[config.mk]
export PLATFORM = asap7
export DESIGN_NAME = seg_scan
export DESIGN_NICKNAME = d
export VERILOG_FILES = /design/src/rtl/seg_scan.sv
export SDC_FILE = /design/constraint.sdc
export NUM_CORES = 1
export LEC_CHECK = 0
export BUFFER_PORTS_ARGS = -buffer_cell BUFx2_ASAP7_75t_R
export CAP_MARGIN = 20
export CORE_MARGIN = 2
export CORE_UTILIZATION = 54
export CORNER = BC
export DETAILED_ROUTE_END_ITERATION = 8
export PLACE_DENSITY_LB_ADDON = 0.15
export SLEW_MARGIN = 40
export SYNTH_ARGS = -nofsm -noshare
export SYNTH_HDL_FRONTEND = slang
export SYNTH_SLANG_ARGS = --single-unit
[constraint.sdc]
# times in ps, capacitances in fF
create_clock -name clk -period 260 [get_ports clk]
set_input_delay 39 -clock clk [delete_from_list [all_inputs] [get_ports clk]]
set_output_delay 39 -clock clk [all_outputs]
set_load 1 [all_outputs]
[src/rtl/seg_scan.sv]
// rtl/seg_scan.sv - multiplexed multi-digit seven-segment scanner with frame-synchronous value update
// Optional leading-zero blanking: define SEG_SCAN_LZB_EN.
module seg_scan #(
  parameter int DIGITS   = 4,
  parameter int PRESCALE = 50000,
  parameter int ANODE    = 1
) (
  input  logic                  clk,
  input  logic                  rst_n,
  input  logic                  en,
  input  logic                  hex,
  input  logic [4*DIGITS-1:0]   bcd,
  input  logic [DIGITS-1:0]     dp,
  input  logic                  load,
  output logic [6:0]            segment,
  output logic                  dpout,
  output logic [DIGITS-1:0]     digit,
  output logic                  pending,
  output logic                  frame
);

  localparam int PW = (PRESCALE > 1) ? $clog2(PRESCALE) : 1;
  localparam int IW = (DIGITS > 1) ? $clog2(DIGITS) : 1;
  localparam logic [PW-1:0] PRE_LAST = PW'(PRESCALE - 1);
  localparam logic [IW-1:0] IDX_LAST = IW'(DIGITS - 1);
  localparam logic          POL      = (ANODE != 0);

  logic [PW-1:0]         presc_q, presc_d;
  logic [IW-1:0]         idx_q, idx_d;
  logic [4*DIGITS-1:0]   staged_bcd_q, staged_bcd_d;
  logic [DIGITS-1:0]     staged_dp_q, staged_dp_d;
  logic [4*DIGITS-1:0]   shadow_bcd_q, shadow_bcd_d;
  logic [DIGITS-1:0]     shadow_dp_q, shadow_dp_d;
  logic                  pending_q, pending_d;
  logic                  frame_q, frame_d;
  logic [6:0]            segment_q, segment_d;
  logic                  dpout_q, dpout_d;
  logic [DIGITS-1:0]     digit_q, digit_d;

  logic                  slot_end;
  logic                  wrap;
  logic [3:0]            code;
  logic [6:0]            seg_act;
  logic                  dp_act;
  logic [DIGITS-1:0]     digit_act;

  function automatic logic [6:0] glyph(input logic [3:0] c, input logic hex_en);
    logic [6:0] g;
    case (c)
      4'h0: g = 7'b0111111;
      4'h1: g = 7'b0000110;
      4'h2: g = 7'b1011011;
      4'h3: g = 7'b1001111;
      4'h4: g = 7'b1100110;
      4'h5: g = 7'b1101101;
      4'h6: g = 7'b1111101;
      4'h7: g = 7'b0000111;
      4'h8: g = 7'b1111111;
      4'h9: g = 7'b1101111;
      4'hA: g = 7'b1110111;
      4'hB: g = 7'b1111100;
      4'hC: g = 7'b0111001;
      4'hD: g = 7'b1011110;
      4'hE: g = 7'b1111001;
      default: g = 7'b1110001;
    endcase
    if (!hex_en && c > 4'h9) g = 7'b0000000;
    return g;
  endfunction

`ifdef SEG_SCAN_LZB_EN
  // A non-zero position is blank when it and every more significant code are zero.
  function automatic logic lz_blank(input logic [4*DIGITS-1:0] codes, input logic [IW-1:0] pos);
    logic upper_zero;
    upper_zero = 1'b1;
    for (int i = 0; i < DIGITS; i++) begin
      if (i >= int'(pos) && codes[4*i +: 4] != 4'h0) upper_zero = 1'b0;
    end
    return (pos != '0) && upper_zero;
  endfunction
`endif

  always_comb begin
    presc_d      = presc_q;
    idx_d        = idx_q;
    staged_bcd_d = staged_bcd_q;
    staged_dp_d  = staged_dp_q;
    shadow_bcd_d = shadow_bcd_q;
    shadow_dp_d  = shadow_dp_q;
    pending_d    = pending_q;
    slot_end     = en && (presc_q == PRE_LAST);
    wrap         = slot_end && (idx_q == IDX_LAST);
    frame_d      = wrap;

    if (slot_end) begin
      presc_d = '0;
      idx_d   = wrap ? '0 : idx_q + 1'b1;
    end else if (en) begin
      presc_d = presc_q + 1'b1;
    end

    if (load) begin
      staged_bcd_d = bcd;
      staged_dp_d  = dp;
      pending_d    = 1'b1;
    end

    // A load coinciding with the boundary bypasses staging so it shows this frame.
    if (wrap && (pending_q || load)) begin
      shadow_bcd_d = load ? bcd : staged_bcd_q;
      shadow_dp_d  = load ? dp  : staged_dp_q;
      pending_d    = 1'b0;
    end

    code      = shadow_bcd_d[{idx_d, 2'b00} +: 4];
    seg_act   = glyph(code, hex);
`ifdef SEG_SCAN_LZB_EN
    if (lz_blank(shadow_bcd_d, idx_d)) seg_act = 7'b0000000;
`endif
    dp_act    = shadow_dp_d[idx_d];
    digit_act = DIGITS'(1) << idx_d;
    if (!en) begin
      seg_act   = 7'b0000000;
      dp_act    = 1'b0;
      digit_act = '0;
    end

    segment_d = seg_act ^ {7{POL}};
    dpout_d   = dp_act ^ POL;
    digit_d   = digit_act ^ {DIGITS{POL}};
  end

  always_ff @(posedge clk) begin
    if (!rst_n) begin
      presc_q      <= '0;
      idx_q        <= '0;
      staged_bcd_q <= '0;
      staged_dp_q  <= '0;
      shadow_bcd_q <= '0;
      shadow_dp_q  <= '0;
      pending_q    <= 1'b0;
      frame_q      <= 1'b0;
      segment_q    <= {7{POL}};
      dpout_q      <= POL;
      digit_q      <= {DIGITS{POL}};
    end else begin
      presc_q      <= presc_d;
      idx_q        <= idx_d;
      staged_bcd_q <= staged_bcd_d;
      staged_dp_q  <= staged_dp_d;
      shadow_bcd_q <= shadow_bcd_d;
      shadow_dp_q  <= shadow_dp_d;
      pending_q    <= pending_d;
      frame_q      <= frame_d;
      segment_q    <= segment_d;
      dpout_q      <= dpout_d;
      digit_q      <= digit_d;
    end
  end

  assign segment = segment_q;
  assign dpout   = dpout_q;
  assign digit   = digit_q;
  assign pending = pending_q;
  assign frame   = frame_q;

endmodule
# Yosys cells after proc, flatten, opt, wreduce, memory -nomap -nowiden
# Memory sizes are Yosys's and may differ from the RTL's.
# Cells that the tools add are included.
# totals
register_bits	72
romBits	112
inputBits	25
output_inout_bits	14
word_cells	44
memories	1
# op_classes
add_sub_neg	2
magnitude_cmp	2
n_eq_ne	2
shift	2
muxes	12
n_bitwise	4
n_reduce_logical	8
# mem_list
memory	words	word_bits	read_ports	rd_clocked_by_memory_dff	write_ports	line_no	rtl
(no name shown)	16	7	1	0	0	49	case (c)
# op_table
operator	count
$mux 16	2
$add 16x1->16 const B	1
$eq 16x16->1 const B	1
$shiftx 16x5->4	1
$mux 7	2
$mux 4	3
$not 7->7	1
$gt 4x4->1 const B	1
$logic_and 1x1->1	4
$mux 2	2
$not 4->4	1
$reduce_or 2->1	2
$shl 1x2->4 const A	1
$lt 2x3->1 const B	1
$add 2x1->2 const B	1
$bmux 1 s2	1
$eq 2x2->1 const B	1
$mux 1	2
$not 1->1	2
$logic_not 1->1	1
$logic_or 1x1->1	1

# Longest topological paths before layout
# Gate-level depths: netlist of the first run.
# logic_depth
depth_word	11
mapped_depth	13
depth_no_buf	9

# Worst setup path after synthesis of the first run
# No wires, ideal clock.
# synth_timing
path_type	register to register
start	register presc_q[2]
end	register presc_q[15]
setup_ps	14.9
arrival_time_ps	286.1
required_time_ps	245.1
path_slack_ps	-41.0
stages_incl_launch_ff	11
n_path_buf	1
cell_sequence	DFFHQNx1 OR3x1 OR4x1 BUFx3 OR3x1 OR2x2 OR3x1 OR3x1 OR3x1 XOR2x2 AND2x4
# synth_between
elab_chain_cells	3
word_cells_on_any_way	4
cone_classes	add/sub: 1; eq/ne: 1; reduce/logical: 2
# synth_lines
item	line_no	rtl
start: declaration	28	logic [PW-1:0] presc_q, presc_d;
start signal: assignment	147	presc_q <= presc_d;
parallel branches: the longest is 3 deep, another holds $add 16x1->16	-	
# Several ways; the timed one is not identified.
# A chain may end at the register's enable or synchronous reset.

# Worst setup path after layout of the first run
# layout_timing
start	register presc_q[3]
end	register segment_q[3], in the netlist segment[3]
# layout_between
elab_chain_cells	11
word_cells_on_any_way	14
cone_classes	order compare: 1; eq/ne: 1; shift: 1; mux: 5; bitwise: 1; reduce/logical: 4; memory: 1
# layout_lines
item	line_no	rtl
$eq 16x16->1 *	91	slot_end = en && (presc_q == PRE_LAST);
$logic_and 1x1->1 *	91	
$logic_and 1x1->1	92	wrap = slot_end && (idx_q == IDX_LAST);
$mux 2 or $logic_and 1x1->1 (tied branches)	97, 109	
$mux 2 or $mux 16 (tied branches)	95, 109	
$shiftx 16x5->4 *	115	code = shadow_bcd_d[{idx_d, 2'b00} +: 4];
$gt 4x4->1	67	if (!hex_en && c > 4'h9) g = 7'b0000000;
$logic_and 1x1->1	67	
$mux 7 *	67	
$mux 7 *	122	if (!en) begin
$not 7->7 (no source line) *	-	
end signal: assignment	143	segment_q <= {7{POL}};
end signal: assignment	155	segment_q <= segment_d;
end: declaration	36	logic [6:0] segment_q, segment_d;
# Mark *: on every way between the ends. The rest lies on a longest branch, timed or not.

==> impl_metrics.json, run 1 <==
{
  "grt_pass1_vias": 3457,
  "synth_comb_area_leader": "simple AND/OR/NAND/NOR gates",
  "finalNetCount": 531,
  "p_leak_uw": 0.0497,
  "drv_slew": 0,
  "synthDistinctLibCells": 44,
  "cts.htree.levels": 3,
  "cp_top_family": "compound AO/OA/AOI/OAI gates",
  "ff2ff_path_depth": 9,
  "synth_adder_area_share": 0.00248,
  "cts_buffers": 9,
  "synth_top_area_cell": "DFFHQNx1",
  "drive_gt1_frac": 0.474,
  "crit_buf_inv": 1,
  "cp.required_ps": 300,
  "final_hold_viol_count": 0,
  "routed_wl_um": 950,
  "r2r_slack_ps": -17,
  "drtIter0Drc": 117,
  "synth-simple-area-share": 0.335,
  "grt_first_pass_wirelength_um": 1550,
  "multiInputGateArea_um2": 29.1,
  "r2r_end": "segment[3]",
  "drt_pass1_iterations": 4,
  "port_buffers": 38,
  "status": "complete, but fails checks",
  "min_path_cells": 3,
  "seq_area_um2": 21.0,
  "path_cells": "BUFx3 -> OR5x2 -> OR4x2 -> OA211x2 -> AOI22x1 -> AND2x4 -> OA211x2 -> AO221x1 -> AO21x2",
  "critical_path_class": "flip-flop to flip-flop",
  "fin_area_um2": 65.3,
  "critPathMaxFanout": 7,
  "async_reset_ff_frac": 0,
  "synthFlopType": "DFFHQNx1",
  "final-setup-viol-count": 10,
  "grtUsageTotal": 0.0595,
  "synth_top_area_share": 0.397,
  "dr_total_vias": 3771,
  "clock_path_buffers": 2,
  "routed_via_density": 6.47,
  "grt_overflow": 0,
  "period_minus_slack_ps": 277,
  "setup_ws_ps": -16.7,
  "grt_max_degree": 29,
  "diodes": 0,
  "fin_hold_ws_ps": 15.5,
  "place_hpwl_um": 692,
  "r2r-start": "presc_q[3]",
  "syn-num-nets": 438,
  "maxCapViolCount": 0,
  "ys_ff_latch": 72,
  "syn-instance-count": 413,
  "critical-path-slowest-cell": "DFFHQNx1",
  "fp-row-count": 36,
  "pwr_density_cell_nw_per_um2": 13300,
  "nFillCells": 511,
  "ys_seq_area_frac": 0.397,
  "clock_sinks": 72,
  "place_area_um2": 61.0,
  "min_to": "staged_bcd_q[3]",
  "crit_path_max_incr_delay_ps": 42,
  "synthesis.area_per_instance_um2": 0.128,
  "cts_tree": "done",
  "tightest_slew_ps": 73.9,
  "post-route-period-util": 1.06,
  "wire_per_inst_um": 1.63,
  "core_area_um2": 95.5,
  "postRouteAntennaNets": 0,
  "start_util": 0.554,
  "min_from": "bcd[3]",
  "wl_m3_um": 472,
  "synth_area_leaders": "DFFHQNx1 40%, AND2x2 8.1%, NAND2x1 5.3%",
  "hp-class": "primary input to flip-flop",
  "syn_area_um2": 52.9,
  "fin_skew_ps": 4.92,
  "slew_headroom": 0.769,
  "worst_setup_path_start_kind": "flip-flop",
  "die_area_um2": 193,
  "fmax_mhz": 3610,
  "crit_arrival_ps": 316,
  "io_pins": 39,
  "ctsRootBufferMaster": "BUFx2",
  "synth-compound-area-share": 0.178,
  "rsz0062_at_grt": "true",
  "clock_latency_ps": 48,
  "synth_xor_area_frac": 0.0151,
  "wl_m4_um": 54,
  "die_w_um": 13.9,
  "worstSetupEndpointType": "flip-flop",
  "drc": 0,
  "crit_cells": 9,
  "crit_top_cell": "OA211x2",
  "violations": "setup timing",
  "globalplace.congestion": 0.560,
  "ys.warnings.count": 1,
  "clk_pin_slew_ps": 31,
  "area_growth_pct": 23.4,
  "dieHeight_um": 13.9,
  "wl_m2_um": 395,
  "ir_drop_mv": 5.57,
  "crit_path_start": "presc_q[3]"
}
==> worst max path at each step <==
| stage | slack (ps) | to |
|---|---|---|
| after CTS | -16 | segment[3] |
| final | -17 | segment[3] |
| after detailed placement | -24 | segment[4] |
| after global placement | -21 | segment[4] |
| after floorplan | -34 | presc_q[15] |
| after global routing | -24 | segment[6] |
==> final cells by class <==
| cell class | count | share of cell area |
|---|---|---|
| Multi-Input combinational cell | 279 | 0.446 |
| Tap cell | 72 | 0.0321 |
| Sequential cell | 72 | 0.321 |
| Inverter | 38 | 0.0257 |
| Clock inverter | 3 | 0.00424 |
| Timing Repair Buffer | 106 | 0.140 |
| Clock buffer | 13 | 0.0306 |
==> cells in the mapped netlist (2+ instances only) <==
| library cell | number |
|---|---|
| AND2x2 | 49 |
| AND2x4 | 2 |
| AND3x1 | 28 |
| AND4x1 | 2 |
| AND5x1 | 2 |
| AO21x1 | 29 |
| AO31x2 | 2 |
| AOI211x1 | 2 |
| AOI22x1 | 7 |
| BUFx2 | 14 |
| BUFx3 | 7 |
| BUFx6f | 3 |
| DFFHQNx1 | 72 |
| INVx1 | 37 |
| NAND2x1 | 32 |
| NAND3x1 | 4 |
| NOR2x1 | 23 |
| OA211x2 | 13 |
| OA21x2 | 16 |
| OAI21x1 | 6 |
| OR2x2 | 10 |
| OR3x1 | 15 |
| OR4x1 | 13 |
| OR5x1 | 2 |
| XNOR2x2 | 3 |
| XOR2x2 | 2 |
==> flip-flops by register name, indices dropped and copies added, names as in the netlist <==
signal	cells
frame	1
presc_q	16
shadow_dp_q	4
digit	4
idx_q	2
pending	1
staged_bcd_q	16
staged_dp_q	4
segment	7
dpout	1
shadow_bcd_q	16
==> through the flow <==
step	power [uW]	setup WS [ps]	setup TNS (ps)	utilization	cells
2_1_floorplan	490	-33.9	-156	-	413
3_3_place_gp	508	-20.9	-135	0.638	553
3_5_place_dp	508	-23.7	-148	0.638	553
4_1_cts	870	-15.7	-101	0.671	573
5_1_grt	887	-24.0	-182	0.684	583
6_report	867	-16.7	-105	0.684	583
==> kinds of logic after synthesis <==
logic type / after synthesis
XOR/XNOR: 5
AND/OR/NAND/NOR: 189
adder cells (fa/ha/maj): 1
AO/OA/AOI/OAI: 83
buffers and inverters: 63
flip-flops: 72
==> worst reg2reg max path: stages, from the launching register on <==
cell and delay (ps):
DFFHQNx1 42, BUFx3 17, OR5x2 41, OR4x2 33, OA211x2 36, AOI22x1 24, AND2x4 23, OA211x2 21
AO221x1 18, AO21x2 13
==> placed cells by master (no fill, tap or decap), types with 15 or more instances in the layout <==
cell type,n
AND2x2,46
AND3x1,27
AO21x1,29
BUFx2,48
BUFx3,59
DFFHQNx1,72
INVx1,37
NAND2x1,26
NOR2x1,23
OA21x2,16
OR3x1,15
==> repair_timing <==
| item | in CTS | in global routing |
|---|---|---|
| pin swaps | 16 | 10 |
| setup endpoints to repair | 10 | 11 |
| resized for setup | 8 | 6 |
| setup buffers | 3 | 9 |
| endpoints found under the hold margin | 0 | 0 |
| hold buffers | 0 | 0 |
| cloned | 1 | 1 |
==> per-layer routing <==
metal,up-vias,part of all wire,global-route usage
M7,-,0,0
M6,0,0,0
M5,0,0.029,0.0212
M4,35,0.057,0.0181
M3,141,0.50,0.118
M2,2011,0.42,0.133
M1,1584,-,-
==> where the power goes <==
part	leakage (uW)	internal, uW	total [uW]	switching, uW
Sequential	0.0114	425	429	4.85
Clock	0.00197	209	375	166
Combinational	0.0363	32.4	62.0	29.6
(Power assumes the default switching activity.)
==> run 2, diff against run 1 <==
--- a/config.mk
+++ b/config.mk
@@ -11,7 +11,7 @@
 export CORE_UTILIZATION = 54
 export CORNER = BC
 export DETAILED_ROUTE_END_ITERATION = 8
-export PLACE_DENSITY_LB_ADDON = 0.15
+export PLACE_DENSITY = 0.75
 export SLEW_MARGIN = 40
 export SYNTH_ARGS = -nofsm -noshare
 export SYNTH_HDL_FRONTEND = slang
==> run 2 against run 1 <==
The flow still finishes with violations (setup timing). Clock power increased by 4%. Clock skew fell by 0.73 ps. Non-clock buffer count is 1 higher. Critical path type unchanged. Largest cell class unchanged.
==> impl_metrics.json, run 2 (synthesis results as in run 1) <==
{
  "p_leak_uw": 0.0513,
  "ff2ff_path_depth": 9,
  "mostFrequentLayoutCell": "DFFHQNx1",
  "period_minus_slack_ps": 278,
  "tns_ps": -95.6,
  "postRouteAntennaNets": 0,
  "critPathCapture": "segment[3]",
  "grt_first_pass_wirelength_um": 1660,
  "maxCapViolCount": 0,
  "layout_common_cells": "71 x DFFHQNx1, 55 x BUFx3, 47 x BUFx2",
  "worst_setup_path_start_kind": "flip-flop",
  "final-setup-viol-count": 10,
  "cts_tree": "done",
  "drt_pass1_iterations": 3,
  "hp-class": "primary input to flip-flop",
  "fp-row-count": 36,
  "largestRegisters": "presc_q (16), shadow_bcd_q (16), staged_bcd_q (16)",
  "pwr_density_cell_nw_per_um2": 13300,
  "grtUsageTotal": 0.0636,
  "start_util": 0.554,
  "die_w_um": 13.9,
  "clock_sinks": 72,
  "globalplace.congestion": 0.543,
  "fin_skew_ps": 4.19,
  "die_area_um2": 193,
  "cp.required_ps": 299,
  "critical_path_class": "flip-flop to flip-flop",
  "post-route-period-util": 1.07,
  "r2r_end": "segment[3]",
  "ctsRootBufferMaster": "BUFx2",
  "final_hold_viol_count": 0,
  "place_area_um2": 60.5,
  "cts.htree.levels": 3,
  "critPathMaxFanout": 6,
  "rsz0062_at_grt": "true",
  "place_hpwl_um": 702,
  "drc": 0,
  "port_buffers": 38,
  "dr_total_vias": 3863,
  "clock_latency_ps": 47,
  "r2r_slack_ps": -18,
  "clk_pin_slew_ps": 29,
  "routed_wl_um": 1000,
  "fin_area_um2": 66.4,
  "setup_ws_ps": -18.0,
  "drtIter0Drc": 96,
  "ctsHoldBuffers": 0,
  "worstSetupEndpointType": "flip-flop",
  "fmax_mhz": 3600,
  "grt_max_degree": 32,
  "status": "complete, but fails checks",
  "drv_slew": 0,
  "drive_gt1_frac": 0.479,
  "clock_path_buffers": 2,
  "core_area_um2": 95.5,
  "ir_drop_mv": 5.19,
  "r2r-start": "presc_q[3]",
  "violations": "setup timing",
  "grt_pass1_vias": 3685,
  "area_growth_pct": 25.5,
  "diodes": 0,
  "power_uw": 883,
  "cts_buffers": 9,
  "crit_arrival_ps": 317,
  "io_pins": 39,
  "dieHeight_um": 13.9,
  "tightest_slew_ps": 87.2,
  "grt_overflow": 0,
  "routed_via_density": 6.63,
  "crit_path_start": "presc_q[3]",
  "slew_headroom": 0.727,
  "wire_per_inst_um": 1.72,
  "finalNetCount": 532
}
[run 2: worst min-delay path by stage]
stage                           startpoint          endpoint  slack, ps  cells after the start
after floorplan            shadow_bcd_q[8]   shadow_bcd_q[8]         45                      2
after global placement    shadow_bcd_q[11]  shadow_bcd_q[11]         47                      2
after detailed placement  shadow_bcd_q[11]  shadow_bcd_q[11]         48                      2
after CTS                            dp[3]    staged_dp_q[3]         15                      3
after global routing               bcd[10]  staged_bcd_q[10]         14                      3
final                               bcd[4]   staged_bcd_q[4]         16                      3
[run 2: final cells by class]
type	count	area, um^2
inverter	38	1.68
tap	72	2.10
multi-input combinational	279	29.7
fill	482	29.1
clock inverter	1	0.0729
sequential	72	21.0
clock buffer	14	2.32
timing repair buffer	107	9.59
[run 2: metrics by stage]
stage / hold WS (ps) / std cells / util / worst slack [ps]
2_1_floorplan: 44.8 / 413 / - / -33.9
3_3_place_gp: 47.1 / 548 / 0.633 / -22.3
3_5_place_dp: 47.5 / 548 / 0.633 / -25.0
4_1_cts: 14.8 / 579 / 0.689 / -16.0
5_1_grt: 13.5 / 583 / 0.695 / -24.3
6_report: 16.3 / 583 / 0.695 / -18.0
[run 2: repair_timing]
action,4_1_cts,5_1_grt
setup endpoints to repair,9,10
gates resized for setup,22,7
pin swaps,19,30
gates cloned,1,0
setup buffers,16,6
[run 2: critical path, cell delays in order (launching register included)]
cell and delay [ps]:
DFFHQNx1 42, BUFx3 16, OR5x2 41, OR4x2 36, OA211x2 36, AOI22x1 23, AND2x4 24, OA211x2 20
AO221x1 18, AO21x2 12
[run 2: power breakdown]
group,switching [uW],total [uW],leakage [uW],internal [uW]
sequential,4.75,429,0.0115,424
clock,154,391,0.00213,236
combinational,30.5,63.4,0.0377,32.8
total,190,883,0.0513,694
[run 2: routing by layer]
metal / GRT usage / share of wire / up-vias / routed length [um]
M4: 0.0181 / 0.074 / 36 / 74
M7: 0 / 0 / - / 0
M6: 0 / 0 / 0 / 0
M2: 0.137 / 0.38 / 2062 / 386
M1: - / - / 1585 / -
M3: 0.131 / 0.50 / 180 / 506
M5: 0.0222 / 0.036 / 0 / 36
==> run 3, diff against run 2 <==
--- a/config.mk
+++ b/config.mk
@@ -12,6 +12,7 @@
 export CORNER = BC
 export DETAILED_ROUTE_END_ITERATION = 8
 export PLACE_DENSITY = 0.75
+export SKIP_LAST_GASP = 1
 export SLEW_MARGIN = 40
 export SYNTH_ARGS = -nofsm -noshare
 export SYNTH_HDL_FRONTEND = slang
==> run 3 against run 2 <==
Die area stayed put. Clock-buffer cell count stayed put. Cell area hardly changed. Cell count stayed put. Hold slack hardly changed. Via count is 0.21% lower. Setup slack better by 0.14 ps. The run still ends with setup timing unresolved. Sequential share of layout area hardly changed. Global-route usage stayed put. Clock skew is 0.073 ps higher. Sequential cell count stayed put. Critical endpoint unchanged.
==> impl_metrics.json, run 3 (synthesis results as in run 1) <==
{
  "maxCapViolCount": 0,
  "p_switching_uw": 189,
  "min_from": "bcd[4]",
  "critical_path_class": "flip-flop to flip-flop",
  "io_pins": 39,
  "start_util": 0.554,
  "hp-class": "primary input to flip-flop",
  "r2r_slack_ps": -18,
  "mostFrequentLayoutCell": "DFFHQNx1",
  "clock_path_buffers": 2,
  "period_minus_slack_ps": 278,
  "ff2ff_path_depth": 11,
  "cp.required_ps": 299,
  "drive_gt1_frac": 0.479,
  "finalNetCount": 532,
  "violations": "setup timing",
  "rsz0062_at_grt": "true",
  "place_hpwl_um": 702,
  "ctsRootBufferMaster": "BUFx2",
  "area_growth_pct": 25.4,
  "routed_via_density": 6.61,
  "r2r_end": "segment[3]",
  "postRouteAntennaNets": 0,
  "cts.htree.levels": 3,
  "wire_per_inst_um": 1.72,
  "critPathMaxFanout": 6,
  "layout_common_cells": "71 x DFFHQNx1, 55 x BUFx3, 47 x BUFx2",
  "largestRegisters": "presc_q (16), shadow_bcd_q (16), staged_bcd_q (16)",
  "drtIter0Drc": 75,
  "worstSetupEndpointType": "flip-flop",
  "ctsHoldBuffers": 0,
  "routed_wl_um": 1000,
  "clk_pin_slew_ps": 29,
  "grt_max_degree": 32,
  "ir_drop_mv": 5.19,
  "tightest_slew_ps": 87.1,
  "crit_arrival_ps": 317,
  "grt_overflow": 0,
  "swShare": 0.215,
  "fmax_mhz": 3600,
  "die_area_um2": 193,
  "min_to": "staged_bcd_q[4]",
  "p_clk_frac": 0.442,
  "seq_power_share": 0.486,
  "p_comb_frac": 0.072,
  "p_int_uw": 694,
  "cts_buffers": 9,
  "grt_first_pass_wirelength_um": 1660,
  "drc": 0,
  "slew_headroom": 0.728,
  "cts_tree": "done",
  "diodes": 0,
  "tns_ps": -92.1,
  "final_hold_viol_count": 0,
  "worst_setup_path_start_kind": "flip-flop",
  "dieHeight_um": 13.9,
  "die_w_um": 13.9,
  "clock_latency_ps": 47,
  "setup_ws_ps": -17.9,
  "pwr_density_cell_nw_per_um2": 13300,
  "grtUsageTotal": 0.0636,
  "status": "complete, but fails checks",
  "final-setup-viol-count": 10,
  "fp-row-count": 36,
  "post-route-period-util": 1.07,
  "dr_total_vias": 3855,
  "power_uw": 883,
  "min_path_cells": 3,
  "globalplace.congestion": 0.543,
  "core_area_um2": 95.5,
  "grt_pass1_vias": 3685,
  "p_leak_uw": 0.0512,
  "clock_sinks": 72,
  "drv_slew": 0,
  "r2r-start": "presc_q[11]",
  "drt_pass1_iterations": 3,
  "port_buffers": 38,
  "fin_skew_ps": 4.27
}
## run 3: per-stage QoR
step	setup slack (ps)	hold WS, ps	instance area (um^2)	util	cells
2_1_floorplan	-33.9	44.8	53.3	-	413
3_3_place_gp	-22.3	47.1	60.5	0.633	548
3_5_place_dp	-25.0	47.5	60.5	0.633	548
4_1_cts	-16.0	14.8	65.9	0.689	579
5_1_grt	-24.3	13.5	66.4	0.695	583
6_report	-17.9	16.3	66.4	0.695	583
## run 3: repair_timing
action                                  4_1_cts  5_1_grt
pin swaps                                    19       29
gates resized for setup                      22        6
endpoints found under the setup margin        9       10
setup buffers                                16        6
gates cloned                                  1        0
## run 3: power groups by stage
stage	clock, uW	sequential [uW]	combinational (uW)
global placement	0	446	62.2
global route	406	430	66.9
detailed placement	0	446	62.6
CTS	392	429	63.9
finish	391	429	63.4
floorplan	0	446	44.1
## run 3: per-layer routing
metal  track usage  part of all wire  routed length (um)  vias to the layer above
M1               -                 -                   -                     1585
M2           0.137              0.39                 387                     2069
M3           0.131              0.50                 506                      163
M4          0.0181             0.072                  72                       38
M5          0.0222             0.036                  36                        0
M6               0                 0                   0                        0
M7               0                 0                   0                        -
## run 3: worst max-delay path by stage
stage,cells past startpoint,end,slack (ps),startpoint
final,11,segment[3],-18,presc_q[11]
after global routing,11,segment[3],-24,presc_q[11]
after CTS,9,segment[3],-16,presc_q[8]
after detailed placement,11,segment[4],-25,presc_q[11]
after global placement,11,segment[4],-22,presc_q[11]
after floorplan,10,presc_q[15],-34,presc_q[2]
## run 3: cell type report
type                       count  area (um^2)
clock buffer                  14         2.32
clock inverter                 1       0.0729
fill                         482         29.2
inverter                      38         1.68
multi-input combinational    279         29.6
sequential                    72         21.0
tap                           72         2.10
timing repair buffer         107         9.59
## run 3: critical path, stage by stage, from the launching register on
cell and delay (ps):
DFFHQNx1 45, BUFx3 19, NAND2x1 7, OR5x1 32, OR4x2 39, BUFx3 18, AND2x2 17, NAND2x1 10
OA31x2 28, OA211x2 23, AO221x1 18, AO21x2 12
